--- config.mk ---
export PLATFORM = asap7
export DESIGN_NAME = pipe_stage_skid
export DESIGN_NICKNAME = d
export VERILOG_FILES = /design/src/rtl/pipe_stage_skid.sv
export SDC_FILE = /design/constraint.sdc
export NUM_CORES = 1
export LEC_CHECK = 0
export BUFFER_PORTS_ARGS = -buffer_cell BUFx2_ASAP7_75t_R
export CAP_MARGIN = 20
export CELL_PAD_IN_SITES_DETAIL_PLACEMENT = 0
export CELL_PAD_IN_SITES_GLOBAL_PLACEMENT = 1
export CORE_AREA = 1 1 23.8 24
export CORNER = TC
export CTS_CLUSTER_SIZE = 24
export DETAILED_ROUTE_END_ITERATION = 8
export DIE_AREA = 0 0 24.8 25
export PLACE_DENSITY = 0.92
export SLEW_MARGIN = 20
export SYNTH_ARGS = -nofsm -noshare
export SYNTH_HDL_FRONTEND = slang
export SYNTH_SLANG_ARGS = --single-unit
--- constraint.sdc ---
# times in ps, capacitances in fF
create_clock -name clk -period 650 [get_ports clk]
set_clock_uncertainty 15 [all_clocks]
set_input_delay 32.5 -clock clk [delete_from_list [all_inputs] [get_ports clk]]
set_output_delay 32.5 -clock clk [all_outputs]
set_load 10 [all_outputs]
--- src/rtl/pipe_stage_skid.sv ---
// -----------------------------------------------------------------------------
// pipe_stage_skid
//
// Parametrised pipeline stage register with a valid/ready handshake and a
// 2-entry skid buffer (main + skid). Carries a control field and a data field
// between two pipeline stages. in_ready comes straight from a flop, so the
// stage never has a combinational path from out_ready or in_valid to in_ready.
// Flush drops every held entry and discards the input offered in that cycle.
// Whenever no valid entry is presented, the control field reads as zero.
//
// Optional feature: define PIPE_STAGE_STATS_EN to add the stall_cnt and
// flush_cnt statistics outputs.
//
// Parameters:
//   CTRL_W              width of the control field (cleared on bubble)
//   DATA_W              width of the data field
//   ZERO_DATA_ON_FLUSH  1: flush clears the data registers; 0: data keeps its
//                       stale value
//
// Ports:
//   clk        in   clock, rising edge
//   rst        in   synchronous reset, active-high
//   flush      in   kill all held and incoming entries
//   in_valid   in   upstream entry valid
//   in_ready   out  stage can accept (registered, occupancy != 2)
//   in_ctrl    in   upstream control field
//   in_data    in   upstream data field
//   out_valid  out  main entry valid
//   out_ready  in   downstream accepts the main entry this cycle
//   out_ctrl   out  main control field, all-zero when out_valid = 0
//   out_data   out  main data field
//   occupancy  out  entries held: 0, 1 or 2
//   stall_cnt  out  (PIPE_STAGE_STATS_EN) cycles with out_valid & !out_ready
//   flush_cnt  out  (PIPE_STAGE_STATS_EN) cycles with flush asserted
// -----------------------------------------------------------------------------
module pipe_stage_skid #(
  parameter int CTRL_W             = 10,
  parameter int DATA_W             = 160,
  parameter int ZERO_DATA_ON_FLUSH = 1
) (
  input  logic              clk,
  input  logic              rst,
  input  logic              flush,
  input  logic              in_valid,
  output logic              in_ready,
  input  logic [CTRL_W-1:0] in_ctrl,
  input  logic [DATA_W-1:0] in_data,
  output logic              out_valid,
  input  logic              out_ready,
  output logic [CTRL_W-1:0] out_ctrl,
  output logic [DATA_W-1:0] out_data,
  output logic [1:0]        occupancy
`ifdef PIPE_STAGE_STATS_EN
  ,
  output logic [31:0]       stall_cnt,
  output logic [31:0]       flush_cnt
`endif
);

  // State is the occupancy itself.
  typedef enum logic [1:0] {
    EMPTY = 2'd0,
    ONE   = 2'd1,
    TWO   = 2'd2
  } state_t;

  // What the main register does on the next edge.
  typedef enum logic [1:0] {
    MAIN_HOLD,
    MAIN_FROM_IN,
    MAIN_FROM_SKID,
    MAIN_CLEAR_CTRL
  } main_sel_t;

  state_t      state_q, state_d;
  main_sel_t   main_sel;
  logic        skid_load;
  logic        skid_clear;
  logic        in_ready_q;
  logic        in_acc;
  logic        out_acc;

  logic [CTRL_W-1:0] main_ctrl_q, skid_ctrl_q;
  logic [DATA_W-1:0] main_data_q, skid_data_q;

  assign in_acc  = in_valid & in_ready_q;
  assign out_acc = (state_q != EMPTY) & out_ready;

  // Next-state and register-update selection. Flush and reset are applied in
  // the sequential block, where they override everything decided here.
  // NOTE: every signal gets a default before the case so no path leaves it
  // unassigned; a missing default would infer a latch.
  always_comb begin
    state_d    = state_q;
    main_sel   = MAIN_HOLD;
    skid_load  = 1'b0;
    skid_clear = 1'b0;
    unique case (state_q)
      EMPTY: begin
        if (in_acc) begin
          main_sel = MAIN_FROM_IN;
          state_d  = ONE;
        end
      end
      ONE: begin
        if (out_acc && in_acc) begin
          main_sel = MAIN_FROM_IN;
        end else if (out_acc) begin
          // Main drains: zero its control so the bubble reads as all-zero.
          main_sel = MAIN_CLEAR_CTRL;
          state_d  = EMPTY;
        end else if (in_acc) begin
          skid_load = 1'b1;
          state_d   = TWO;
        end
      end
      TWO: begin
        // in_ready is low here, so only the output side can move.
        if (out_acc) begin
          main_sel   = MAIN_FROM_SKID;
          skid_clear = 1'b1;
          state_d    = ONE;
        end
      end
      default: state_d = EMPTY;
    endcase
  end

  // NOTE: state flops use non-blocking assignments so every register samples
  // the pre-edge values, independent of statement order.
  always_ff @(posedge clk) begin
    if (rst) begin
      state_q     <= EMPTY;
      in_ready_q  <= 1'b1;
      main_ctrl_q <= '0;
      main_data_q <= '0;
      skid_ctrl_q <= '0;
      skid_data_q <= '0;
    end else if (flush) begin
      // Both held entries and the offered input are dropped together.
      state_q     <= EMPTY;
      in_ready_q  <= 1'b1;
      main_ctrl_q <= '0;
      skid_ctrl_q <= '0;
      if (ZERO_DATA_ON_FLUSH != 0) begin
        main_data_q <= '0;
        skid_data_q <= '0;
      end
    end else begin
      state_q    <= state_d;
      // Registered copy of (next occupancy != 2): no combinational path in.
      in_ready_q <= (state_d != TWO);

      unique case (main_sel)
        MAIN_FROM_IN: begin
          main_ctrl_q <= in_ctrl;
          main_data_q <= in_data;
        end
        MAIN_FROM_SKID: begin
          main_ctrl_q <= skid_ctrl_q;
          main_data_q <= skid_data_q;
        end
        MAIN_CLEAR_CTRL: main_ctrl_q <= '0;
        default: ;
      endcase

      if (skid_load) begin
        skid_ctrl_q <= in_ctrl;
        skid_data_q <= in_data;
      end else if (skid_clear) begin
        skid_ctrl_q <= '0;
      end
    end
  end

  assign in_ready  = in_ready_q;
  assign out_valid = (state_q != EMPTY);
  assign out_ctrl  = main_ctrl_q;
  assign out_data  = main_data_q;
  assign occupancy = state_q;

`ifdef PIPE_STAGE_STATS_EN
  // Free-running statistics; only reset clears them, flush does not.
  always_ff @(posedge clk) begin
    if (rst) begin
      stall_cnt <= '0;
      flush_cnt <= '0;
    end else begin
      if (out_valid && !out_ready) stall_cnt <= stall_cnt + 32'd1;
      if (flush)                   flush_cnt <= flush_cnt + 32'd1;
    end
  end
`endif

endmodule

==> impl_metrics.csv, run 1 <==
group,metric,value,unit
outcome,outcome,"complete, no violations",
worst_setup_path,cp-startpoint,"occupancy[0]",
floorplanning,die_w,24.80,um
clocking,clock_sinks,343,
worst_setup_path,crit_path_start_kind,"register",
grt,grt_pass1_wl,10.33,mm
synthesis,ys_seq_area_frac,0.4057,
worst_setup_path,r2r_end,"out_data[25]",
pwr,switching_share,0.2747,
placed_design,dp_hpwl,3.726,mm
clocking,hold_buffers,351,
synthesis,netlist_area,246.6,sq um
detailed_routing,dr.first_iter.drc_count,676,
cells_and_area,layout_commonest_cell,"BUFx2",
worst_setup_path,critPathMaxFanout,71,
detailed_routing,vias,21880,
sta,maxSlewViolCount,0,
clocking,cts.htree.levels,1,
sta,worstMarginPinSlew,258.0,ps
pwr,power.internal,0.001012,W
placed_design,postPlaceCellArea,259.8,sq um
clocking,cts_buffer_depth,3,
pwr,ir_worst_vdd,0.001932,V
pwr,p_per_area,4725,nW/um^2
clocking,clockRootBuffer,"BUFx8",
grt,grt_overflow_total,0,
worst_setup_path,worstPathRequired,710,ps
sta,finalHoldViolCount,0,
synthesis,synth_ff_type,"DFFHQNx1",
synthesis,synth_nets,2146,
worst_setup_path,r2r_cells,5,
worst_setup_path,critPathKind,"register to register",
pwr,p_leak,295.6,nW
pwr,clock_power_share,0.360,
floorplanning,die_area,620.0,sq um
sta,fmax,2.028,GHz
detailed_routing,ant_nets,0,
detailed_routing,viasPerCell,8.219,
worst_setup_path,arrival,553,ps
clocking,insertion_delay,91,ps
clocking,cts.clk_slew.worst_paths,18,ps
synthesis,syn_avg_cell_area,0.1251,sq um
detailed_routing,post-route-drc-count,0,
clocking,cts-resized-gates,0,
worst_setup_path,worstReg2RegStart,"occupancy[0]",
hold_path,holdCritPathClass,"input pin to register",
floorplanning,core_area,515.6,sq um
sta,hold_ws,4.858,ps
cells_and_area,antennaDiodeCount,0,
floorplanning,rows,84,
synthesis,ys_async_sr_fraction,0,
worst_setup_path,critPathMaxStageDelay,104,ps
worst_setup_path,slowest_stage,"NAND3x2",
worst_setup_path,end_kind,"register",
synthesis,syn_inst,1971,
cells_and_area,fin_nets,2655,
sta,fin_crit_sh,0.7587,
sta,maxSlewHeadroom,0.1937,
clocking,cts_tree,"done",
grt,grt_usage,0.1251,
pwr,switchingPower,0.0003832,W
flow_run,drv_cap,0,
sta,tns,0,ps
pwr,power_frac_comb,0.172,
clocking,numCtsBuffers,20,
synthesis,synth_warnings,1,
sta,rsz0062_at_grt,"no",
cells_and_area,stdcell_area,295.3,sq um
detailed_routing,drt_wl_total,6.709,mm
floorplanning,ios,349,
synthesis,synth-seq-cells,343,
worst_setup_path,worstSetupEndpoint,"out_data[25]",
worst_setup_path,path_cells,"INVx4 > OR3x2 > NAND3x2 > BUFx10 > AO21x1",
cells_and_area,drive_gt1_frac,0.5601,
sta,period_needed,493.1,ps
cells_and_area,layout_common_cells,"BUFx2, INVx1, DFFHQNx1",
pwr,p_seq_frac,0.468,
floorplanning,die_y,25,um
detailed_routing,avgRoutedWirePerCell,2.520,um
floorplanning,initial_core_util,0.4782,
grt,grt_pass1_vias,20130,
sta,report.final.setup_viol,0,
grt,grt_max_degree,213,
cells_and_area,syn_to_final_growth,19.76,%
worst_setup_path,reg2reg_slack,157,ps
detailed_routing,drtPass1Iterations,4,
placed_design,finalWeightedCongestion,0.5489,
placed_design,port_buffers,348,
synthesis,ys_types,27,
pwr,power.total,0.001395,W
clocking,postCtsSetupRepairBufs,0,
## critical path, delay by kind of cell (launching register included)
family	cells	cell delay, ps
AOI/OAI and AO/OA	1	32
buffers and inverters	2	106
DFF	1	86
and+or+nand+nor	2	192
## power groups by stage
stage               combinational (W)  clock, W  sequential, W
detailed placement           0.000201         0       0.000675
finish                       0.000240  0.000503       0.000653
floorplan                    0.000162         0       0.000674
global route                 0.000247  0.000520       0.000652
global placement             0.000200         0       0.000675
CTS                          0.000236  0.000504       0.000654
## cell type report
cell class | count | area, sq um
multi-input cells | 1042 | 110.9
well taps | 168 | 4.899
clock inverters | 4 | 0.6415
inverters | 345 | 15.22
fillers | 2446 | 220.3
clock buffers | 32 | 8.296
flip-flops and latches | 343 | 100.0
repair buffers | 728 | 55.23
## cells in the mapped netlist, types with 2 or more instances
master	n	area (sq um)
OA211x2	330	38.49
AO21x2	100	10.21
OA222x2	10	1.750
INVx1	342	14.96
OR3x1	3	0.2624
BUFx6f	35	5.103
NAND3x2	2	0.5832
NOR2x1	2	0.1750
AO21x1	60	5.249
INVx3	2	0.1458
OA21x2	14	1.429
DFFHQNx1	343	100.0
AND3x1	22	1.925
OR4x1	162	16.53
OR2x2	161	14.08
AND5x1	160	18.66
AND2x2	10	0.8748
BUFx3	7	0.6124
BUFx2	198	14.43
## cells by family after synthesis
logic type,Yosys count,share of synthesized area
buffers and inverters,586,0.1444
AOI/OAI and AO/OA,514,0.2317
and+or+nand+nor,528,0.2183
DFF,343,0.4057
## per-layer routing
layer | wire (um) | up-vias | GRT usage
M1 | - | 8067 | -
M2 | 2324 | 11680 | 0.2852
M3 | 3301 | 1881 | 0.2652
M4 | 877 | 253 | 0.03264
M5 | 204 | 2 | 0.02238
M6 | 2 | 0 | 0
M7 | 0 | - | 0
## state kept, by name, indices dropped and copies added, names as in the netlist
| register | cells |
|---|---|
| out_data | 160 |
| occupancy | 2 |
| skid_data_q | 160 |
| out_ctrl | 10 |
| skid_ctrl_q | 10 |
| in_ready | 1 |
## worst min path at each step
stage | start | to | slack [ps] | cells after the start
floorplan | out_ready | occupancy[1] | 32 | 2
global placement | out_ready | occupancy[1] | 47 | 2
detailed placement | out_ready | occupancy[1] | 48 | 2
CTS | out_ready | occupancy[1] | 0.5 | 5
global route | in_ctrl[0] | skid_ctrl_q[0] | 0.7 | 5
finish | in_ctrl[5] | out_ctrl[5] | 5 | 4
## metrics by stage
stage	cells	worst slack, ps	utilization
2_1_floorplan	1971	351.0	-
3_3_place_gp	2272	171.2	0.5039
3_5_place_dp	2272	169.6	0.5039
4_1_cts	2659	171.7	0.5708
5_1_grt	2662	143.5	0.5727
6_report	2662	156.9	0.5727
(Power assumes the default switching activity.)
==> inputs of run 2 (changes only) <==
--- a/config.mk
+++ b/config.mk
@@ -9,12 +9,12 @@
 export CAP_MARGIN = 20
 export CELL_PAD_IN_SITES_DETAIL_PLACEMENT = 0
 export CELL_PAD_IN_SITES_GLOBAL_PLACEMENT = 1
-export CORE_AREA = 1 1 23.8 24
+export CORE_AREA = 1 1 24.8 25
 export CORNER = TC
 export CTS_CLUSTER_SIZE = 24
 export DETAILED_ROUTE_END_ITERATION = 8
-export DIE_AREA = 0 0 24.8 25
-export PLACE_DENSITY = 0.92
+export DIE_AREA = 0 0 25.8 26
+export PLACE_DENSITY = 0.86
 export SLEW_MARGIN = 20
 export SYNTH_ARGS = -nofsm -noshare
 export SYNTH_HDL_FRONTEND = slang
==> constraint.sdc (replaced) <==
# times in ps, capacitances in fF
create_clock -name clk -period 460 [get_ports clk]
set_clock_uncertainty 15 [all_clocks]
set_input_delay 23 -clock clk [delete_from_list [all_inputs] [get_ports clk]]
set_output_delay 23 -clock clk [all_outputs]
set_load 10 [all_outputs]
==> run 2 against run 1 <==
Worst hold slack got worse by 1.7 ps. Critical path depth is 2 lower. Largest power group unchanged. Sequential cell count unchanged. Critical path type is now register to output pin. Die area rose by 8.2%. Power increased by 44%. Core utilization is 3.0 points lower. Setup slack lost 81 ps. Via count increased by 3.7%. Sequential share of layout area decreased by 1.2 points. Highest routed layer is now M7.
==> impl_metrics.csv, run 2 (synthesis gave the netlist of run 1 again) <==
group,metric,value,unit
clocking,clock_sinks,343,
grt,grt_pass1_wl,10.65,mm
detailed_routing,vias,22680,
clocking,cts.htree.levels,1,
hold_path,min_from,"in_data[88]",
worst_setup_path,path_delay_family,"buffers and inverters",
placed_design,dp_hpwl,3.754,mm
sta,maxSlewViolCount,0,
clocking,hold_buffers,465,
clocking,postCtsSetupRepairBufs,0,
clocking,cts_tree,"done",
floorplanning,core_area,564.5,sq um
worst_setup_path,slowest_stage,"DFFHQNx1",
worst_setup_path,critPathBufInv,3,
worst_setup_path,critPathKind,"register to output pin",
worst_setup_path,crit_path_start_kind,"register",
cells_and_area,layout_common_cells,"BUFx2, INVx1, DFFHQNx1",
sta,layout_setup_ws,76.34,ps
detailed_routing,dr.first_iter.drc_count,651,
worst_setup_path,r2r_cells,6,
cells_and_area,syn_to_final_growth,24.19,%
detailed_routing,ant_nets,0,
worst_setup_path,critPathMaxStageDelay,83,ps
clocking,cts-resized-gates,0,
worst_setup_path,arrival,346,ps
sta,worstMarginPinSlew,248.9,ps
sta,rsz0062_at_grt,"no",
outcome,outcome,"complete, no violations",
worst_setup_path,r2r_end,"skid_data_q[55]",
cells_and_area,fin_nets,2804,
floorplanning,rows,88,
grt,grt_max_degree,165,
sta,period_needed,383.7,ps
clocking,clockRootBuffer,"BUFx8",
sta,fin_crit_sh,0.8341,
cells_and_area,layout_commonest_cell,"BUFx2",
worst_setup_path,worstReg2RegStart,"occupancy[1]",
detailed_routing,drt_wl_total,6.997,mm
clocking,cts_buffer_depth,3,
grt,grt_usage,0.1194,
cells_and_area,antennaDiodeCount,0,
clocking,numCtsBuffers,20,
pwr,p_per_area,6553,nW/um^2
grt,grt_overflow_total,0,
pwr,power.total,0.002006,W
clocking,cts.clk_slew.worst_paths,19,ps
cells_and_area,drive_gt1_frac,0.5846,
worst_setup_path,worstPathRequired,422,ps
detailed_routing,post-route-drc-count,0,
sta,maxSlewHeadroom,0.2223,
sta,tns,0,ps
floorplanning,die_y,26,um
detailed_routing,viasPerCell,8.052,
hold_path,min_to,"skid_data_q[88]",
detailed_routing,avgRoutedWirePerCell,2.484,um
floorplanning,ios,349,
grt,grt_pass1_vias,20660,
placed_design,port_buffers,348,
detailed_routing,drtPass1Iterations,5,
floorplanning,initial_core_util,0.4368,
sta,finalHoldViolCount,0,
placed_design,finalWeightedCongestion,0.5578,
sta,fmax,2.606,GHz
pwr,p_leak,308.7,nW
hold_path,min_path_cells,5,
floorplanning,die_w,25.80,um
worst_setup_path,critPathMaxFanout,162,
worst_setup_path,end_kind,"output pin",
hold_path,holdCritPathClass,"input pin to register",
placed_design,dp_slack,96.69,ps
sta,report.final.setup_viol,0,
worst_setup_path,path_cells,"INVx4 > BUFx10 > BUFx2",
floorplanning,die_area,670.8,sq um
clocking,insertion_delay,92,ps
flow_run,drv_cap,0,
worst_setup_path,reg2reg_slack,95,ps
pwr,ir_worst_vdd,0.003424,V
## run 2: cell type report
class,instances,area [sq um]
Clock buffer,33,8.923
Clock inverter,1,0.07290
Fill cell,2676,258.3
Inverter,345,15.22
Multi-Input combinational cell,1042,110.9
Sequential cell,343,100.0
Tap cell,176,5.132
Timing Repair Buffer,877,65.86
## run 2: power breakdown
part	internal [W]	leakage, nW	switching (W)
combinational	0.000146	219	0.000211
clock	0.000408	13.9	0.000319
sequential	0.000916	75.8	0.00000703
total	0.00147	309	0.000536
## run 2: worst max path at each step
stage,startpoint,endpoint,slack (ps),cells past startpoint
3_3_place_gp,out_ready,out_data[64],101,6
4_1_cts,occupancy[0],occupancy[0],82,3
3_5_place_dp,out_ready,out_data[65],97,6
6_report,occupancy[0],occupancy[0],76,3
5_1_grt,occupancy[0],occupancy[0],70,3
2_1_floorplan,occupancy[1],out_data[100],161,7
## run 2: through the flow
stage               hold slack [ps]  utilization  cells  cell area [sq um]
floorplan                     22.61            -   1971              246.6
global placement              36.50       0.4610   2281              260.2
detailed placement            37.72       0.4610   2281              260.2
CTS                          -29.38       0.5370   2780              303.1
global route                 0.3070       0.5424   2817              306.2
finish                        3.187       0.5424   2817              306.2
## run 2: per-layer routing
metal / up-vias / track usage / wire length (um)
M5: 6 / 0.02694 / 255
M1: 8363 / - / -
M2: 12100 / 0.2710 / 2450
M6: 4 / 0 / 3
M3: 1948 / 0.2471 / 3396
M7: - / 0 / 1
M4: 261 / 0.03442 / 889
## run 2: tightest hold or removal path: stages
cell	delay, ps
BUFx2	13
BUFx2	16
BUFx2	17
OR2x2	18
OA211x2	22
==> inputs of run 3 (changes only) <==
--- a/config.mk
+++ b/config.mk
@@ -9,12 +9,12 @@
 export CAP_MARGIN = 20
 export CELL_PAD_IN_SITES_DETAIL_PLACEMENT = 0
 export CELL_PAD_IN_SITES_GLOBAL_PLACEMENT = 1
-export CORE_AREA = 1 1 24.8 25
+export CORE_AREA = 1 1 26 26.2
 export CORNER = TC
 export CTS_CLUSTER_SIZE = 24
 export DETAILED_ROUTE_END_ITERATION = 8
-export DIE_AREA = 0 0 25.8 26
-export PLACE_DENSITY = 0.86
+export DIE_AREA = 0 0 27 27.2
+export PLACE_DENSITY = 0.83
 export SLEW_MARGIN = 20
 export SYNTH_ARGS = -nofsm -noshare
 export SYNTH_HDL_FRONTEND = slang
==> constraint.sdc (replaced) <==
# times in ps, capacitances in fF
create_clock -name clk -period 335 [get_ports clk]
set_clock_uncertainty 15 [all_clocks]
set_input_delay 16.75 -clock clk [delete_from_list [all_inputs] [get_ports clk]]
set_output_delay 16.75 -clock clk [all_outputs]
set_load 10 [all_outputs]
==> run 3 against run 2 <==
The run now ends with slew limit, setup timing unresolved. Sequential share of layout area is 1.8 points lower. Global-route usage is 0.62 points lower. Sequential cell count unchanged. Register-to-register slack worse by 220 ps. Setup slack worse by 210 ps. Critical path depth increased by 1. Die area up 9.5%. First-iteration DRC count grew 22%. Via count rose by 4.1%. Core utilization is 2.5 points lower. Final cell count grew 7.9%. Highest routed layer is now M5.
==> impl_metrics.csv, run 3 (synthesis gave the netlist of run 1 again) <==
group,metric,value,unit
cells_and_area,fin_cells,3040,
grt,grt_overflow_total,0,
cells_and_area,syn_to_final_growth,31.44,%
grt,grt_pass1_vias,21070,
sta,fmax,2.146,GHz
floorplanning,core_area,626.4,sq um
flow_run,drv_cap,0,
detailed_routing,avgRoutedWirePerCell,2.411,um
hold_path,holdCritPathClass,"input pin to register",
pwr,p_per_area,8469,nW/um^2
cells_and_area,layout_common_cells,"BUFx2, INVx1, DFFHQNx1",
floorplanning,die_w,27,um
pwr,ir_worst_vdd,0.003972,V
clocking,cts.clk_slew.worst_paths,19,ps
worst_setup_path,crit_path_start_kind,"register",
cells_and_area,antennaDiodeCount,0,
pwr,p_leak,335.7,nW
placed_design,dp_slack,21.75,ps
clocking,clock_sinks,343,
worst_setup_path,end_kind,"output pin",
cells_and_area,multiInputGateArea,111.0,sq um
grt,grt_pass1_wl,10.96,mm
grt,busiest_layer,"M2",
cells_and_area,num-fill-cells,2842,
grt,grt_usage,0.1131,
clocking,numCtsBuffers,20,
detailed_routing,drtPass1Iterations,4,
worst_setup_path,critPathKind,"register to output pin",
sta,fin_crit_sh,1.391,
sta,tns,-9801,ps
clocking,clockRootBuffer,"BUFx8",
detailed_routing,dr_wl_m4,1.028,mm
cells_and_area,layout_commonest_cell,"BUFx2",
detailed_routing,ant_nets,0,
clocking,insertion_delay,96,ps
cells_and_area,drive_gt1_frac,0.6163,
detailed_routing,wl_m2,2.559,mm
cells_and_area,fin_util,0.5173,
sta,report.final.setup_viol,124,
grt,grt_max_degree,137,
worst_setup_path,worstPathRequired,303,ps
detailed_routing,post-route-drc-count,0,
placed_design,post-place-cells,2327,
floorplanning,ios,349,
placed_design,dp_hpwl,4.117,mm
worst_setup_path,critPathMaxFanout,103,
sta,finalHoldViolCount,0,
floorplanning,die_y,27.20,um
clocking,cts_tree,"done",
sta,layout_setup_ws,-130.9,ps
grt,use_m4,0.03727,
detailed_routing,dr_wl_m3,3.522,mm
cells_and_area,fin_nets,3015,
sta,hold_ws,2.601,ps
placed_design,finalWeightedCongestion,0.5523,
detailed_routing,vias,23600,
floorplanning,die_area,734.4,sq um
sta,period_needed,465.9,ps
grt,use_m2,0.2592,
detailed_routing,viasPerCell,7.764,
detailed_routing,drt_wl_total,7.329,mm
floorplanning,initial_core_util,0.3936,
placed_design,port_buffers,348,
grt,m3_usage,0.2321,
cells_and_area,seq_area,100.1,sq um
worst_setup_path,arrival,434,ps
sta,maxSlewHeadroom,-0.1409,
sta,worstMarginPinSlew,365.1,ps
outcome,outcome,"finished with violations",
clocking,cts.htree.levels,1,
floorplanning,rows,93,
outcome,violations,"slew limit, setup timing",
clocking,cts_buffer_depth,3,
detailed_routing,dr.first_iter.drc_count,796,
sta,maxSlewViolCount,31,
[run 3: cell types whose count changed in the layout (fill, tap and decap cells not counted), sizes merged]
cell / delta
BUF: +207
INV: +6
[run 3: worst max-delay path, stage by stage, from the launching register on]
cell      delay (ps)
DFFHQNx2          65
INVx4             12
BUFx24            30
BUFx6f            77
BUFx3             40
[run 3: layout make-up]
class	instances	share of cell area
clock buffer	29	0.02371
multi-input combinational	1042	0.3424
inverter	345	0.04697
timing repair buffer	1088	0.2595
sequential	343	0.3088
clock inverter	7	0.001979
tap	186	0.01674
[run 3: metrics by stage]
step                      cell area [sq um]  total power (W)
final                                 324.1         0.002745
after CTS                             309.2         0.002707
after floorplan                       246.6         0.001622
after detailed placement              266.2         0.001717
after global routing                  324.1         0.002796
after global placement                266.2         0.001716
[run 3: final timing paths]
path / start / to / slack (ps) / cells after the start
worst max-delay path: occupancy[0] / occupancy[0] / -131 / 4
worst min-delay path: in_data[97] / skid_data_q[97] / 3 / 5
worst max register to register: occupancy[0] / out_data[18] / -128 / 7
worst min register to register: skid_data_q[130] / skid_data_q[130] / 60 / 2
[run 3: where the power goes]
group	switching, W	internal, W	leakage (nW)
logic	0.000303	0.000233	247
clock network	0.000453	0.000489	12.6
registers	0.00000931	0.00126	75.8
[run 3: repair_timing]
action / 4_1_cts / 5_1_grt
setup buffers: 1 / 1
hold buffers: 475 / 200
endpoints found under the setup margin: 1 / 38
resized for setup: 1 / 6
endpoints found under the hold margin: 343 / 122
[run 3: per-layer routing]
layer	part of all wire	up-vias
M4	0.14	251
M3	0.48	2027
M7	0	-
M5	0.030	0
M1	-	8787
M6	0	0
M2	0.35	12540
